<file path="src/rtl/four_bit_comparator_pkg.sv">
// Shared result-bit positions and the gt/eq/lt flag bundle that ripples through the compare cascade.
package four_bit_comparator_pkg;

  localparam int R_GT    = 0;
  localparam int R_EQ    = 1;
  localparam int R_LT    = 2;
  localparam int R_VALID = 3;

  typedef struct packed {
    logic lt;
    logic eq;
    logic gt;
  } cmp_flags_t;

endpackage

</file>
<file path="src/rtl/cmp_bit_slice.sv">
// One bit of the MSB-first compare cascade. A settled gt/lt from above passes through;
// on an upstream tie this bit decides. INVERT swaps the decision (sign bit of a signed compare).
import four_bit_comparator_pkg::*;

module cmp_bit_slice #(
  parameter bit INVERT = 1'b0
) (
  input  logic       a_i,
  input  logic       b_i,
  input  cmp_flags_t i_flags,
  output cmp_flags_t o_flags
);

  logic w_a_wins;
  logic w_b_wins;

  assign w_a_wins = INVERT ? (~a_i & b_i) : (a_i & ~b_i);
  assign w_b_wins = INVERT ? (a_i & ~b_i) : (~a_i & b_i);

  always_comb begin
    o_flags = i_flags;
    if (i_flags.eq) begin
      o_flags.gt = w_a_wins;
      o_flags.lt = w_b_wins;
      o_flags.eq = (a_i == b_i);
    end
  end

endmodule

</file>
<file path="src/rtl/four_bit_comparator.sv">
// Registered WIDTH-bit magnitude comparator, R = {VALID, LT, EQ, GT}, one cycle of latency.
// Define FOUR_BIT_COMPARATOR_SIGNED_EN for a two's-complement compare; unsigned otherwise.
import four_bit_comparator_pkg::*;

module four_bit_comparator #(
  parameter int WIDTH = 4
) (
  input  logic             clk,
  input  logic             rst,
  input  logic [WIDTH-1:0] A,
  input  logic [WIDTH-1:0] B,
  output logic [3:0]       R
);

`ifdef FOUR_BIT_COMPARATOR_SIGNED_EN
  localparam bit SIGNED_CMP = 1'b1;
`else
  localparam bit SIGNED_CMP = 1'b0;
`endif

  // w_chain[WIDTH] is the seed above the MSB; w_chain[0] is the final verdict.
  cmp_flags_t w_chain [WIDTH:0];
  cmp_flags_t r_flags;
  logic       r_valid;

  assign w_chain[WIDTH] = '{lt: 1'b0, eq: 1'b1, gt: 1'b0};

  genvar gi;
  generate
    for (gi = WIDTH - 1; gi >= 0; gi--) begin : g_slice
      cmp_bit_slice #(
        .INVERT (SIGNED_CMP && (gi == WIDTH - 1))
      ) u_slice (
        .a_i     (A[gi]),
        .b_i     (B[gi]),
        .i_flags (w_chain[gi+1]),
        .o_flags (w_chain[gi])
      );
    end
  endgenerate

  always_ff @(posedge clk) begin
    if (rst) begin
      r_flags <= '0;
      r_valid <= 1'b0;
    end else begin
      r_flags <= w_chain[0];
      r_valid <= 1'b1;
    end
  end

  always_comb begin
    R          = 4'b0000;
    R[R_GT]    = r_flags.gt;
    R[R_EQ]    = r_flags.eq;
    R[R_LT]    = r_flags.lt;
    R[R_VALID] = r_valid;
  end

endmodule

</file>
<file path="config.mk">
export PLATFORM = ihp-sg13g2
export DESIGN_NAME = four_bit_comparator
export DESIGN_NICKNAME = d
export VERILOG_FILES = /design/src/rtl/four_bit_comparator_pkg.sv /design/src/rtl/cmp_bit_slice.sv /design/src/rtl/four_bit_comparator.sv
export SDC_FILE = /design/constraint.sdc
export NUM_CORES = 1
export LEC_CHECK = 0
export ABC_AREA = 1
export BUFFER_PORTS_ARGS = -buffer_cell sg13g2_buf_2
export CAP_MARGIN = 20
export CORE_AREA = 25 25 88 91
export DETAILED_ROUTE_END_ITERATION = 12
export DIE_AREA = 0 0 113 116
export GPL_TIMING_DRIVEN = 0
export HOLD_SLACK_MARGIN = 0.15
export PLACE_DENSITY_LB_ADDON = 0.12
export SYNTH_ARGS = -nofsm -noshare
export SYNTH_HDL_FRONTEND = slang
export SYNTH_SLANG_ARGS = --single-unit
</file>
<file path="constraint.sdc">
create_clock -name clk -period 0.8 [get_ports clk]
set_input_delay 0.12 -clock clk [delete_from_list [all_inputs] [get_ports clk]]
set_output_delay 0.12 -clock clk [all_outputs]
set_load 0.005 [all_outputs]
</file>
Yosys cells after proc, flatten, opt, wreduce, memory -nomap -nowiden
Cells that the tools add are included.
W data, S select, Z words.
- bitwise logic cells: 17
- equal/unequal tests: 4
- reductions and logical operators: 1
- muxes and demuxes: 4
- operators with widths (kind ; count):
    $mux W3 ; 3
    $not A1 Y1 ; 9
    $and A1 B1 Y1 ; 8
    $eq A1 B1 Y1 ; 4
    $reduce_or A2 Y1 ; 1
    $mux W1 ; 1
- output and inout bits: 4
- logic and storage cells: 30
- register bits: 4
- bits of input ports: 10

Logic depth before layout (Yosys ltp)
Gate-level depths: netlist of the first run.
- depth in word-level cells: 6
- gate-level depth with buffers: 6

Cells and area by module
From an unflattened synthesis of the first run, not the netlist that was laid out.
- cell total of the unflattened synthesis: 66
- area total of the unflattened synthesis: 756.6 sq um
- modules (own cells, without submodules) (module ; times used ; cells each ; area each (sq um) ; seq. area each (sq um)):
    cmp_bit_slice ; 4 ; 13 ; 119.8 ; 0.0
    four_bit_comparator ; 1 ; 14 ; 277.6 ; 196.0

Worst setup path after synthesis of the first run
OpenSTA, ideal clock, no wires.
- path kind: input port to flip-flop
- start point: input port B[3]
- end point: register r_flags, in the netlist R[1]
- required time: 0.673 ns
- path buffers: 0
- setup time: 0.127 ns
- arrival: 0.469 ns
- stages: 5
- setup slack: 0.204 ns
- cell sequence: nand2b_2 nand2_2 nor2_2 nand3_1 nor3_2
- word-level cells in the longest chain between the ends: 5
- ends and longest elaborated chain (what ; RTL line ; text):
    start, declared ; four_bit_comparator.sv:11 ; input logic [WIDTH-1:0] B,
    $eq A1 B1 Y1 ; cmp_bit_slice.sv:25 ; o_flags.eq = (a_i == b_i);
    $mux W3 (2 in a row) ; cmp_bit_slice.sv:22 ; if (i_flags.eq) begin
    $not A1 Y1 (no source line) ; -- ;
    $reduce_or A2 Y1 (no source line) ; -- ;
    end signal, assigned ; four_bit_comparator.sv:47 ; r_flags <= w_chain[0];
    end, declared ; four_bit_comparator.sv:23 ; cmp_flags_t r_flags;
No other way between the ends.
A chain may end at the register's enable or synchronous reset.

Worst setup path in the final report of the first run
- start point: input port rst
- end point: register r_flags, in the netlist R[1]
- word-level cells in the longest chain between the ends: 1
- ends and longest elaborated chain (what ; RTL line ; text):
    start, declared ; four_bit_comparator.sv:9 ; input logic rst,
    $reduce_or A2 Y1 (no source line) ; -- ;
No other way between the ends.

==> results by group, run 1 <==
CTS
  • CTS tree: built
  • CTS buffer count: 3
  • H-Tree Depth: 1
  • Clock-pin slew on the worst setup and hold paths: about 30 ps
  • Clk buf depth: 2
  • Post-CTS setup buffer count: 0
  • Sink Count: 4
  • CTS root buffer: buf_2

Setup path
  • Crit path capture type: flop
  • CP cell instances: dlygate4sd3_1 > inv_1 > nand3_1 > nor3_2
  • Largest stage delay on the critical path: between 300 and 400 ps
  • Delay-heaviest family, CP: buffers and inverters
  • Worst Path Max Fanout: 3
  • CP required: 810 ps
  • Critical path's slowest cell: dlygate4sd3_1
  • Critical path launch point type: input pin
  • Critical path class: input pin to flop
  • CP bufs+invs: 2
  • Critical Path AT: between 700 and 800 ps

Hold path
  • Worst min path class: input pin to flop

Synth
  • Top cells by count, synth: 4 x dfrbpq_1, 4 x inv_1, 4 x nand2_1, 4 x nor2b_1
  • Yosys warns: 1
  • Post-synth top area cell: dfrbpq_1
  • Sequential area share after synthesis: 0.4235
  • Gate Count Post-Synth: 34
  • Top cells by area, synth: dfrbpq_1 42%, nor2b_1 7.8%, nand2_2 7.1%
  • Post-synth top flop: dfrbpq_1
  • Distinct cell type count after synthesis: 15
  • Synthesized area per cell: around 14 sq um
  • Synth Register Bits: 4
  • Post-Syn Area: ~460 sq um
  • Yosys top cell area share: 0.4235

Route
  • Routed WL: just over 1000 microns
  • DR iter-0 viols: 1
  • Final ANT Viol Nets: 0
  • Average wire per standard cell: a little under 20 microns
  • Metal4 wire length: 0 microns
  • Vias/cell: between 4 and 5
  • Metal3 WL: between 500 and 600 microns
  • Wl on Metal2: ~520 microns
  • Vias: approximately 220
  • DRC: 0
  • Initial DRT Pass Iterations: 2

Status
  • Status: complete, no violations

Final layout
  • Core Util, Final: 0.1588
  • Ant diodes: 0
  • Fin nets: 65
  • Layout area overhead: 37.65%
  • Non-filler instance count after layout: 53
  • Post-route cell area: around 640 sq um
  • Ratio of cells with drive above 1 in the final layout: 0.3962

Floorplan
  • Core Region: approximately 0.004 sq mm
  • Row count: 17
  • Initial core utilization: 0.1154
  • Io pins: 14
  • Well Taps: 0
  • Die ar.: between 0.01 and 0.015 sq mm
  • Die width: between 100 and 150 microns
  • Die height: ~120 microns

GRT
  • Largest net degree at the start of global routing: 5
  • GRT overflow: 0
  • Antenna violations before repair: 0
  • First-pass GRT wire length: around 1500 microns
  • Tot GR Track Use: 0.01174
  • Vias in the first global route: 249

Placement
  • Port buffer count: 13
  • DP Cell Count: 50
  • Post-DP Area: about 600 sq um
  • DP Worst Slack: about 73 ps
  • Final Wtd Congestion: around 0.5

STA
  • Unrepaired setup endpoints after global routing: false
  • Period utilization: 0.8969
  • Final Hold Viols: 0
  • Setup violations, final: 0
  • Post-route setup slack: between 80 and 90 ps
  • WHS: approximately 210 ps
  • Total negative slack: 0 ps
  • Worst Tran Pin Value: 109.0 ps
  • Pins over their fanout limit: 0
  • F_max: approximately 1400 MHz
  • Slew headroom: 0.9565
  • Max Slew Vio Count: 0
  • Tmin final: 717.5 ps

Run
  • MaxCap Viol Count: 0

Power and ir drop
  • Pwr Density: 752.7 mW/mm^2
  • Static leakage: ~210 nW
  • Pwr Total: 0.4793 mW
  • Worst VDD drop: ~1.8 mV
[repair_timing]
item / 4_1_cts / 5_1_grt
hold endpoints to repair: 3 / 0
setup endpoints to repair: 0 / 1
hold buffers: 1 / 0
resized for setup: 0 / 0
[layout make-up]
| type | instances | area, sq um |
|---|---|---|
| Tie cell | 4 | 29.03 |
| Clock buffer | 3 | 27.22 |
| Inverter | 4 | 21.77 |
| Multi-Input combinational cell | 24 | 230.4 |
| Buffer | 1 | 7.258 |
| Sequential cell | 4 | 196.0 |
| Timing Repair Buffer | 13 | 125.2 |
| Fill cell | 316 | 3373 |
[state kept, by name, indices dropped and copies added (netlist names)]
name / cells
R: 3
r_valid: 1
[power breakdown]
part | internal [mW] | switching (mW) | total [mW]
Sequential | 0.282 | 0.00129 | 0.284
Clock | 0.0731 | 0.0502 | 0.123
Combinational | 0.0381 | 0.0340 | 0.0722
[cells in the final DEF (no fill, tap or decap), drive strengths merged]
| cell | netlist | layout |
|---|---|---|
| buf | 1 | 16 |
| nand2b | 3 | 3 |
| nor3 | 3 | 3 |
| inv | 4 | 4 |
| nor2b | 4 | 4 |
| nand3 | 3 | 3 |
| nor2 | 1 | 1 |
| and2 | 1 | 1 |
| a21oi | 2 | 2 |
| dlygate4sd3 | 0 | 1 |
| dfrbpq | 4 | 4 |
| tiehi | 1 | 4 |
| nand2 | 7 | 7 |
[path summary, 6_finish.rpt]
path	slack, ps	end	startpoint	depth (start not counted)
setup / recovery	80	R[1]$_SDFF_PP0_	rst	4
hold / removal	210	R[1]$_SDFF_PP0_	A[0]	3
[cells by family after synthesis]
| logic type | synth area share |
|---|---|
| and+or+nand+nor | 0.4588 |
| buffers and inverters | 0.06275 |
| DFF | 0.4235 |
| AOI/OAI and AO/OA | 0.03922 |
| other | 0.01569 |
[per-layer routing]
metal | part of all wire | vias up | track usage
Metal1 | - | 142 | -
Metal2 | 0.51 | 81 | 0.02707
Metal3 | 0.49 | 0 | 0.02044
Metal4 | 0 | 0 | 0
Metal5 | 0 | - | 0
(Power assumes the default switching activity.)
==> run 2: changes to the inputs <==
--- a/config.mk
+++ b/config.mk
@@ -6,11 +6,11 @@
 export NUM_CORES = 1
 export LEC_CHECK = 0
 export ABC_AREA = 1
-export BUFFER_PORTS_ARGS = -buffer_cell sg13g2_buf_2
 export CAP_MARGIN = 20
 export CORE_AREA = 25 25 88 91
 export DETAILED_ROUTE_END_ITERATION = 12
 export DIE_AREA = 0 0 113 116
+export DONT_BUFFER_PORTS = 1
 export GPL_TIMING_DRIVEN = 0
 export HOLD_SLACK_MARGIN = 0.15
 export PLACE_DENSITY_LB_ADDON = 0.12
==> run 2 against run 1 <==
Hold slack got worse by 51 ps; global-route usage barely moved; die area did not move; count of clock-buffer cells in the layout did not move; clock power barely moved; largest power group unchanged.
==> results by group, run 2 (synthesis gave the netlist of run 1 again) <==
Floorplan
  • Die width: 113 microns (unchanged)
  • Io pins: 14 (unchanged)
  • Die height: 116 microns (unchanged)
  • Die ar.: 0.01311 sq mm (unchanged)
  • Core Region: 0.004010 sq mm (unchanged)
  • Well Taps: 0 (unchanged)
  • Row count: 17 (unchanged)
  • Initial core utilization: 0.1154 (unchanged)

Setup path
  • Crit path capture type: flop
  • Worst Path Max Fanout: 3 (unchanged)
  • Critical path class: input pin to flop
  • Critical path launch point type: input pin
  • Critical Path AT: 720 ps (about the same)
  • CP required: 810 ps (about the same)

STA
  • Unrepaired setup endpoints after global routing: false
  • Setup violations, final: 0 (unchanged)
  • Final Hold Viols: 0 (unchanged)
  • Slew headroom: 0.9554 (-0.001144)
  • F_max: 1416 MHz (+1.6%)
  • Tmin final: 706.1 ps (-11.42 ps)
  • Period utilization: 0.8826 (-0.01428)
  • Pins over their fanout limit: 0 (unchanged)
  • Worst Tran Pin Value: 111.8 ps (+2.869 ps)
  • Total negative slack: 0 ps (unchanged)
  • Max Slew Vio Count: 0 (unchanged)

Placement
  • Port buffer count: 0 (-13)
  • Post-DP Area: 484.4 sq um (-20%)
  • DP Cell Count: 37 (-26%)
  • Final Wtd Congestion: 0.4847 (-0.78%)

CTS
  • CTS root buffer: buf_2
  • Post_cts resized: 0 (unchanged)
  • H-Tree Depth: 1 (unchanged)
  • Sink Count: 4 (unchanged)
  • Clk buf depth: 2 (unchanged)
  • CTS buffer count: 3 (unchanged)
  • CTS tree: built
  • Post-CTS setup buffer count: 0 (unchanged)
  • Clock-pin slew on the worst setup and hold paths: 30 ps (about the same)

Final layout
  • Ant diodes: 0 (unchanged)
  • Ratio of cells with drive above 1 in the final layout: 0.2195 (-0.1767)
  • Fin nets: 53 (-18%)
  • Core Util, Final: 0.1317 (-0.02715)
  • Most frequent cells in the layout: 4 x dfrbpq_1, 4 x tiehi, 4 x inv_1, 4 x nand2_1, 4 x nor2b_1
  • Fillers: 310 (-1.9%)
  • Layout area overhead: 14.12%
  • Post-route cell area: 528.0 sq um (-17%)
  • Max reg flops: 3 (unchanged)
  • Non-filler instance count after layout: 41 (-23%)

Status
  • Status: complete, no violations

GRT
  • Vias in the first global route: 227 (-8.8%)
  • Tot GR Track Use: 0.01182 (+0.00007828)
  • First-pass GRT wire length: 1476 microns (+1.0%)
  • GRT overflow: 0 (unchanged)
  • Largest net degree at the start of global routing: 5 (unchanged)
  • Antenna violations before repair: 0 (unchanged)

Hold path
  • Hold_sp: A[0]
  • Worst min path class: input pin to flop
  • WHS Endpoint: R[1]$_SDFF_PP0_
  • Hold path cells: 2 (-1)

Power and ir drop
  • Worst VDD drop: 0.4958 mV (-72%)
  • Pwr Density: 868.9 mW/mm^2 (+15%)
  • Pwr Total: 0.4588 mW (-4.3%)
  • Static leakage: 216.3 nW (+3.1%)

Route
  • DRC: 0 (unchanged)
  • Routed WL: 1015 microns (-1.7%)
  • Highest metal used: Metal4
  • Initial DRT Pass Iterations: 4 (+2)
  • Metal4 wire length: 5 microns (+5 microns)
  • Metal3 WL: 523 microns (+2.5%)
  • DR iter-0 viols: 1 (unchanged)
  • Average wire per standard cell: 24.76 microns (+27%)
  • Vias/cell: 4.902 (+17%)
  • Final ANT Viol Nets: 0 (unchanged)
  • Wl on Metal2: 486 microns (-7.1%)
  • Vias: 201 (-9.9%)

Run
  • MaxCap Viol Count: 0 (unchanged)
run 2: area by class of cell:
type | count | area, sq um | share of cell area
multi-input cells | 24 | 230.4 | 0.4364
flip-flops and latches | 4 | 196.0 | 0.3711
tie cells | 4 | 29.03 | 0.05498
clock buffers | 3 | 27.22 | 0.05155
inverters | 4 | 21.77 | 0.04124
repair buffers | 1 | 16.33 | 0.03093
plain buffers | 1 | 7.258 | 0.01375
run 2: how the worst max path moves through the flow:
stage | start | to | slack (ps) | depth (start not counted)
after detailed placement | B[3] | R[2]$_SDFF_PP0_ | 140 | 5
final | rst | R[1]$_SDFF_PP0_ | 90 | 4
after global placement | B[3] | R[0]$_SDFF_PP0_ | 130 | 5
after floorplan | B[3] | R[1]$_SDFF_PP0_ | 200 | 5
after CTS | rst | R[1]$_SDFF_PP0_ | 70 | 4
after global routing | rst | R[1]$_SDFF_PP0_ | 10 | 4
run 2: critical path, cell delays in order:
cell and delay [ps]:
dlygate4sd3_1 390, inv_1 50, nand3_1 80, nor3_2 70
run 2: metal layers:
layer | global-route usage | up-vias
Metal5 | 0 | -
Metal4 | 0 | 0
Metal3 | 0.02156 | 2
Metal2 | 0.02602 | 81
Metal1 | - | 118
run 2: repair_timing:
item | 4_1_cts | 5_1_grt
setup endpoints to repair | 0 | 1
hold buffers | 1 | 0
endpoints found under the hold margin | 4 | 0
run 2: report_power, final:
group | internal (mW) | switching (mW) | total [mW]
logic | 0.0227 | 0.0263 | 0.0490
registers | 0.282 | 0.00289 | 0.285
clock network | 0.0731 | 0.0511 | 0.124
total | 0.378 | 0.0803 | 0.459
run 2: per-stage QoR:
step	hold WS [ps]	setup slack, ps
finish	161.6	93.93
global route	166.4	9.911
CTS	166.0	66.05
detailed placement	179.7	142.8
global placement	180.2	125.8
floorplan	172.7	203.8
==> run 3: changes to the inputs <==
--- a/config.mk
+++ b/config.mk
@@ -14,6 +14,7 @@
 export GPL_TIMING_DRIVEN = 0
 export HOLD_SLACK_MARGIN = 0.15
 export PLACE_DENSITY_LB_ADDON = 0.12
+export RECOVER_POWER = 25
 export SYNTH_ARGS = -nofsm -noshare
 export SYNTH_HDL_FRONTEND = slang
 export SYNTH_SLANG_ARGS = --single-unit
==> constraint.sdc (replaced) <==
create_clock -name clk -period 0.8 [get_ports clk]
set_input_delay 0.08 -clock clk [delete_from_list [all_inputs] [get_ports clk]]
set_output_delay 0.08 -clock clk [all_outputs]
set_load 0.005 [all_outputs]
==> run 3 against run 2 <==
Total power up 1.3%; via count up 3.0%; clock power about the same; non-clock buffer count up 2; cell count up 4.9%; core utilization up 0.81 points; fmax down 3.7%; critical path depth unchanged; highest routed layer is now Metal3; wire length up 0.99%; largest power group unchanged.
==> results by group, run 3 (synthesis gave the netlist of run 1 again) <==
Status
  • Status: complete, no violations

GRT
  • Largest net degree at the start of global routing: 5 (unchanged)
  • Antenna violations before repair: 0 (unchanged)
  • GRT overflow: 0 (unchanged)
  • Tot GR Track Use: 0.01198 (+0.0001566)
  • Gr busiest metal: Metal2
  • First-pass GRT wire length: 1512 microns (+2.4%)
  • Vias in the first global route: 235 (+3.5%)
  • Metal4 Use GR: 0 (unchanged)
  • Global-route track usage on Metal2: 0.02637 (+0.0003516)
  • GR Metal3 Demand/Resource: 0.02184 (+0.0002800)

Setup path
  • Worst Path Max Fanout: 2 (-1)
  • Critical path class: input pin to flop
  • Critical path's slowest cell: dlygate4sd3_1
  • Critical path launch point type: input pin
  • Critical Path AT: 740 ps (+20 ps)
  • CP required: 810 ps (about the same)
  • Crit path capture type: flop
  • CP bufs+invs: 1 (-1)
  • Largest stage delay on the critical path: 360 ps (-30 ps)
  • Delay-heaviest family, CP: buffers and inverters
  • CP cell instances: dlygate4sd3_1 > nor2b_1 > nand3_1 > a21oi_1

STA
  • Worst Tran Pin Value: 115.5 ps (+3.693 ps)
  • Tmin final: 733.1 ps (+27.08 ps)
  • Pins over their fanout limit: 0 (unchanged)
  • Period utilization: 0.9164 (+0.03385)
  • WHS: 157.0 ps (-4.588 ps)
  • Total negative slack: 0 ps (unchanged)
  • F_max: 1364 MHz (-3.7%)
  • Slew headroom: 0.9539 (-0.001473)
  • Max Slew Vio Count: 0 (unchanged)
  • Setup violations, final: 0 (unchanged)
  • Final Hold Viols: 0 (unchanged)
  • Unrepaired setup endpoints after global routing: false

Route
  • Metal3 WL: 534 microns (+2.1%)
  • Routed WL: 1025 microns (+0.99%)
  • Vias: 207 (+3.0%)
  • Average wire per standard cell: 23.84 microns (-3.7%)
  • Wl on Metal2: 490 microns (+0.82%)
  • Vias/cell: 4.814 (-1.8%)
  • DRC: 0 (unchanged)
  • DR iter-0 viols: 2 (+1)
  • Metal4 wire length: 0 microns (-100%)
  • Initial DRT Pass Iterations: 4 (unchanged)
  • Final ANT Viol Nets: 0 (unchanged)

Final layout
  • Fin nets: 55 (+3.8%)
  • Multi-input logic area: 230.4 sq um (unchanged)
  • Ratio of cells with drive above 1 in the final layout: 0.2093 (-0.01021)
  • Fillers: 311 (+0.32%)
  • Most frequent cells in the layout: 4 x dfrbpq_1, 4 x tiehi, 4 x inv_1, 4 x nand2_1, 4 x nor2b_1
  • Layout area overhead: 21.18%
  • Ant diodes: 0 (unchanged)
  • FF+latch area: 196.0 sq um (unchanged)
  • Max reg flops: 3 (unchanged)

Power and ir drop
  • Pwr Density: 828.5 mW/mm^2 (-4.6%)
  • Worst VDD drop: 0.4961 mV (about the same)
  • Static leakage: 214.3 nW (-0.91%)

Placement
  • Final Wtd Congestion: 0.4847 (unchanged)
  • Port buffer count: 0 (unchanged)

Hold path
  • WHS Endpoint: R[1]$_SDFF_PP0_
  • Hold path cells: 2 (unchanged)
  • Worst min path class: input pin to flop
  • Hold_sp: B[0]

Floorplan
  • Initial core utilization: 0.1154 (unchanged)
  • Io pins: 14 (unchanged)
  • Row count: 17 (unchanged)
  • Core Region: 0.004010 sq mm (unchanged)
  • Die ar.: 0.01311 sq mm (unchanged)
  • Die width: 113 microns (unchanged)
  • Well Taps: 0 (unchanged)
  • Die height: 116 microns (unchanged)

CTS
  • Sink Count: 4 (unchanged)
  • CTS root buffer: buf_2
  • Clk buf depth: 2 (unchanged)
  • H-Tree Depth: 1 (unchanged)
  • Clock-pin slew on the worst setup and hold paths: 30 ps (about the same)
  • CTS buffer count: 3 (unchanged)
  • CTS tree: built

Run
  • MaxCap Viol Count: 0 (unchanged)
-- run 3: cell types whose count changed in the layout (fill, tap and decap cells not counted) --
cell and change:
dlygate4sd3_1 +2
-- run 3: worst max path at each step --
stage,start,endpoint,slack [ps],cells past startpoint
6_report,B[0],R[0]$_SDFF_PP0_,70,4
5_1_grt,rst,R[1]$_SDFF_PP0_,40,4
4_1_cts,B[0],R[0]$_SDFF_PP0_,60,4
3_5_place_dp,B[3],R[2]$_SDFF_PP0_,180,5
3_3_place_gp,B[3],R[0]$_SDFF_PP0_,170,5
2_1_floorplan,B[3],R[1]$_SDFF_PP0_,240,5
-- run 3: layout make-up --
type,count,share of cell area
plain buffers,1,0.01294
clock buffers,3,0.04854
inverters,4,0.03883
multi-input cells,24,0.4110
flip-flops and latches,4,0.3495
tie cells,4,0.05178
repair buffers,3,0.08738
-- run 3: through the flow --
step | worst slack (ps) | power [mW] | cell area (sq um) | util | cells
final | 66.86 | 0.4645 | 560.7 | 0.1398 | 43
after global routing | 38.09 | 0.4861 | 560.7 | 0.1398 | 43
after CTS | 55.73 | 0.4709 | 560.7 | 0.1398 | 43
after detailed placement | 182.8 | 0.3344 | 484.4 | 0.1208 | 37
after global placement | 165.8 | 0.3343 | 484.4 | 0.1208 | 37
after floorplan | 243.8 | 0.3254 | 484.4 | - | 37
-- run 3: metal layers --
layer	vias up	share of wire
Metal5	-	0
Metal2	85	0.48
Metal1	122	-
Metal3	0	0.52
Metal4	0	0
-- run 3: report_power, final --
group | switching (mW) | internal (mW)
Combinational | 0.0268 | 0.0279
Sequential | 0.00289 | 0.282
Clock | 0.0511 | 0.0731
Total | 0.0809 | 0.383
-- run 3: timing repair --
item                      4_1_cts  5_1_grt
setup buffers                   0        0
hold endpoints to repair        4        0
gates resized for setup         0        0
hold buffers                    3        0
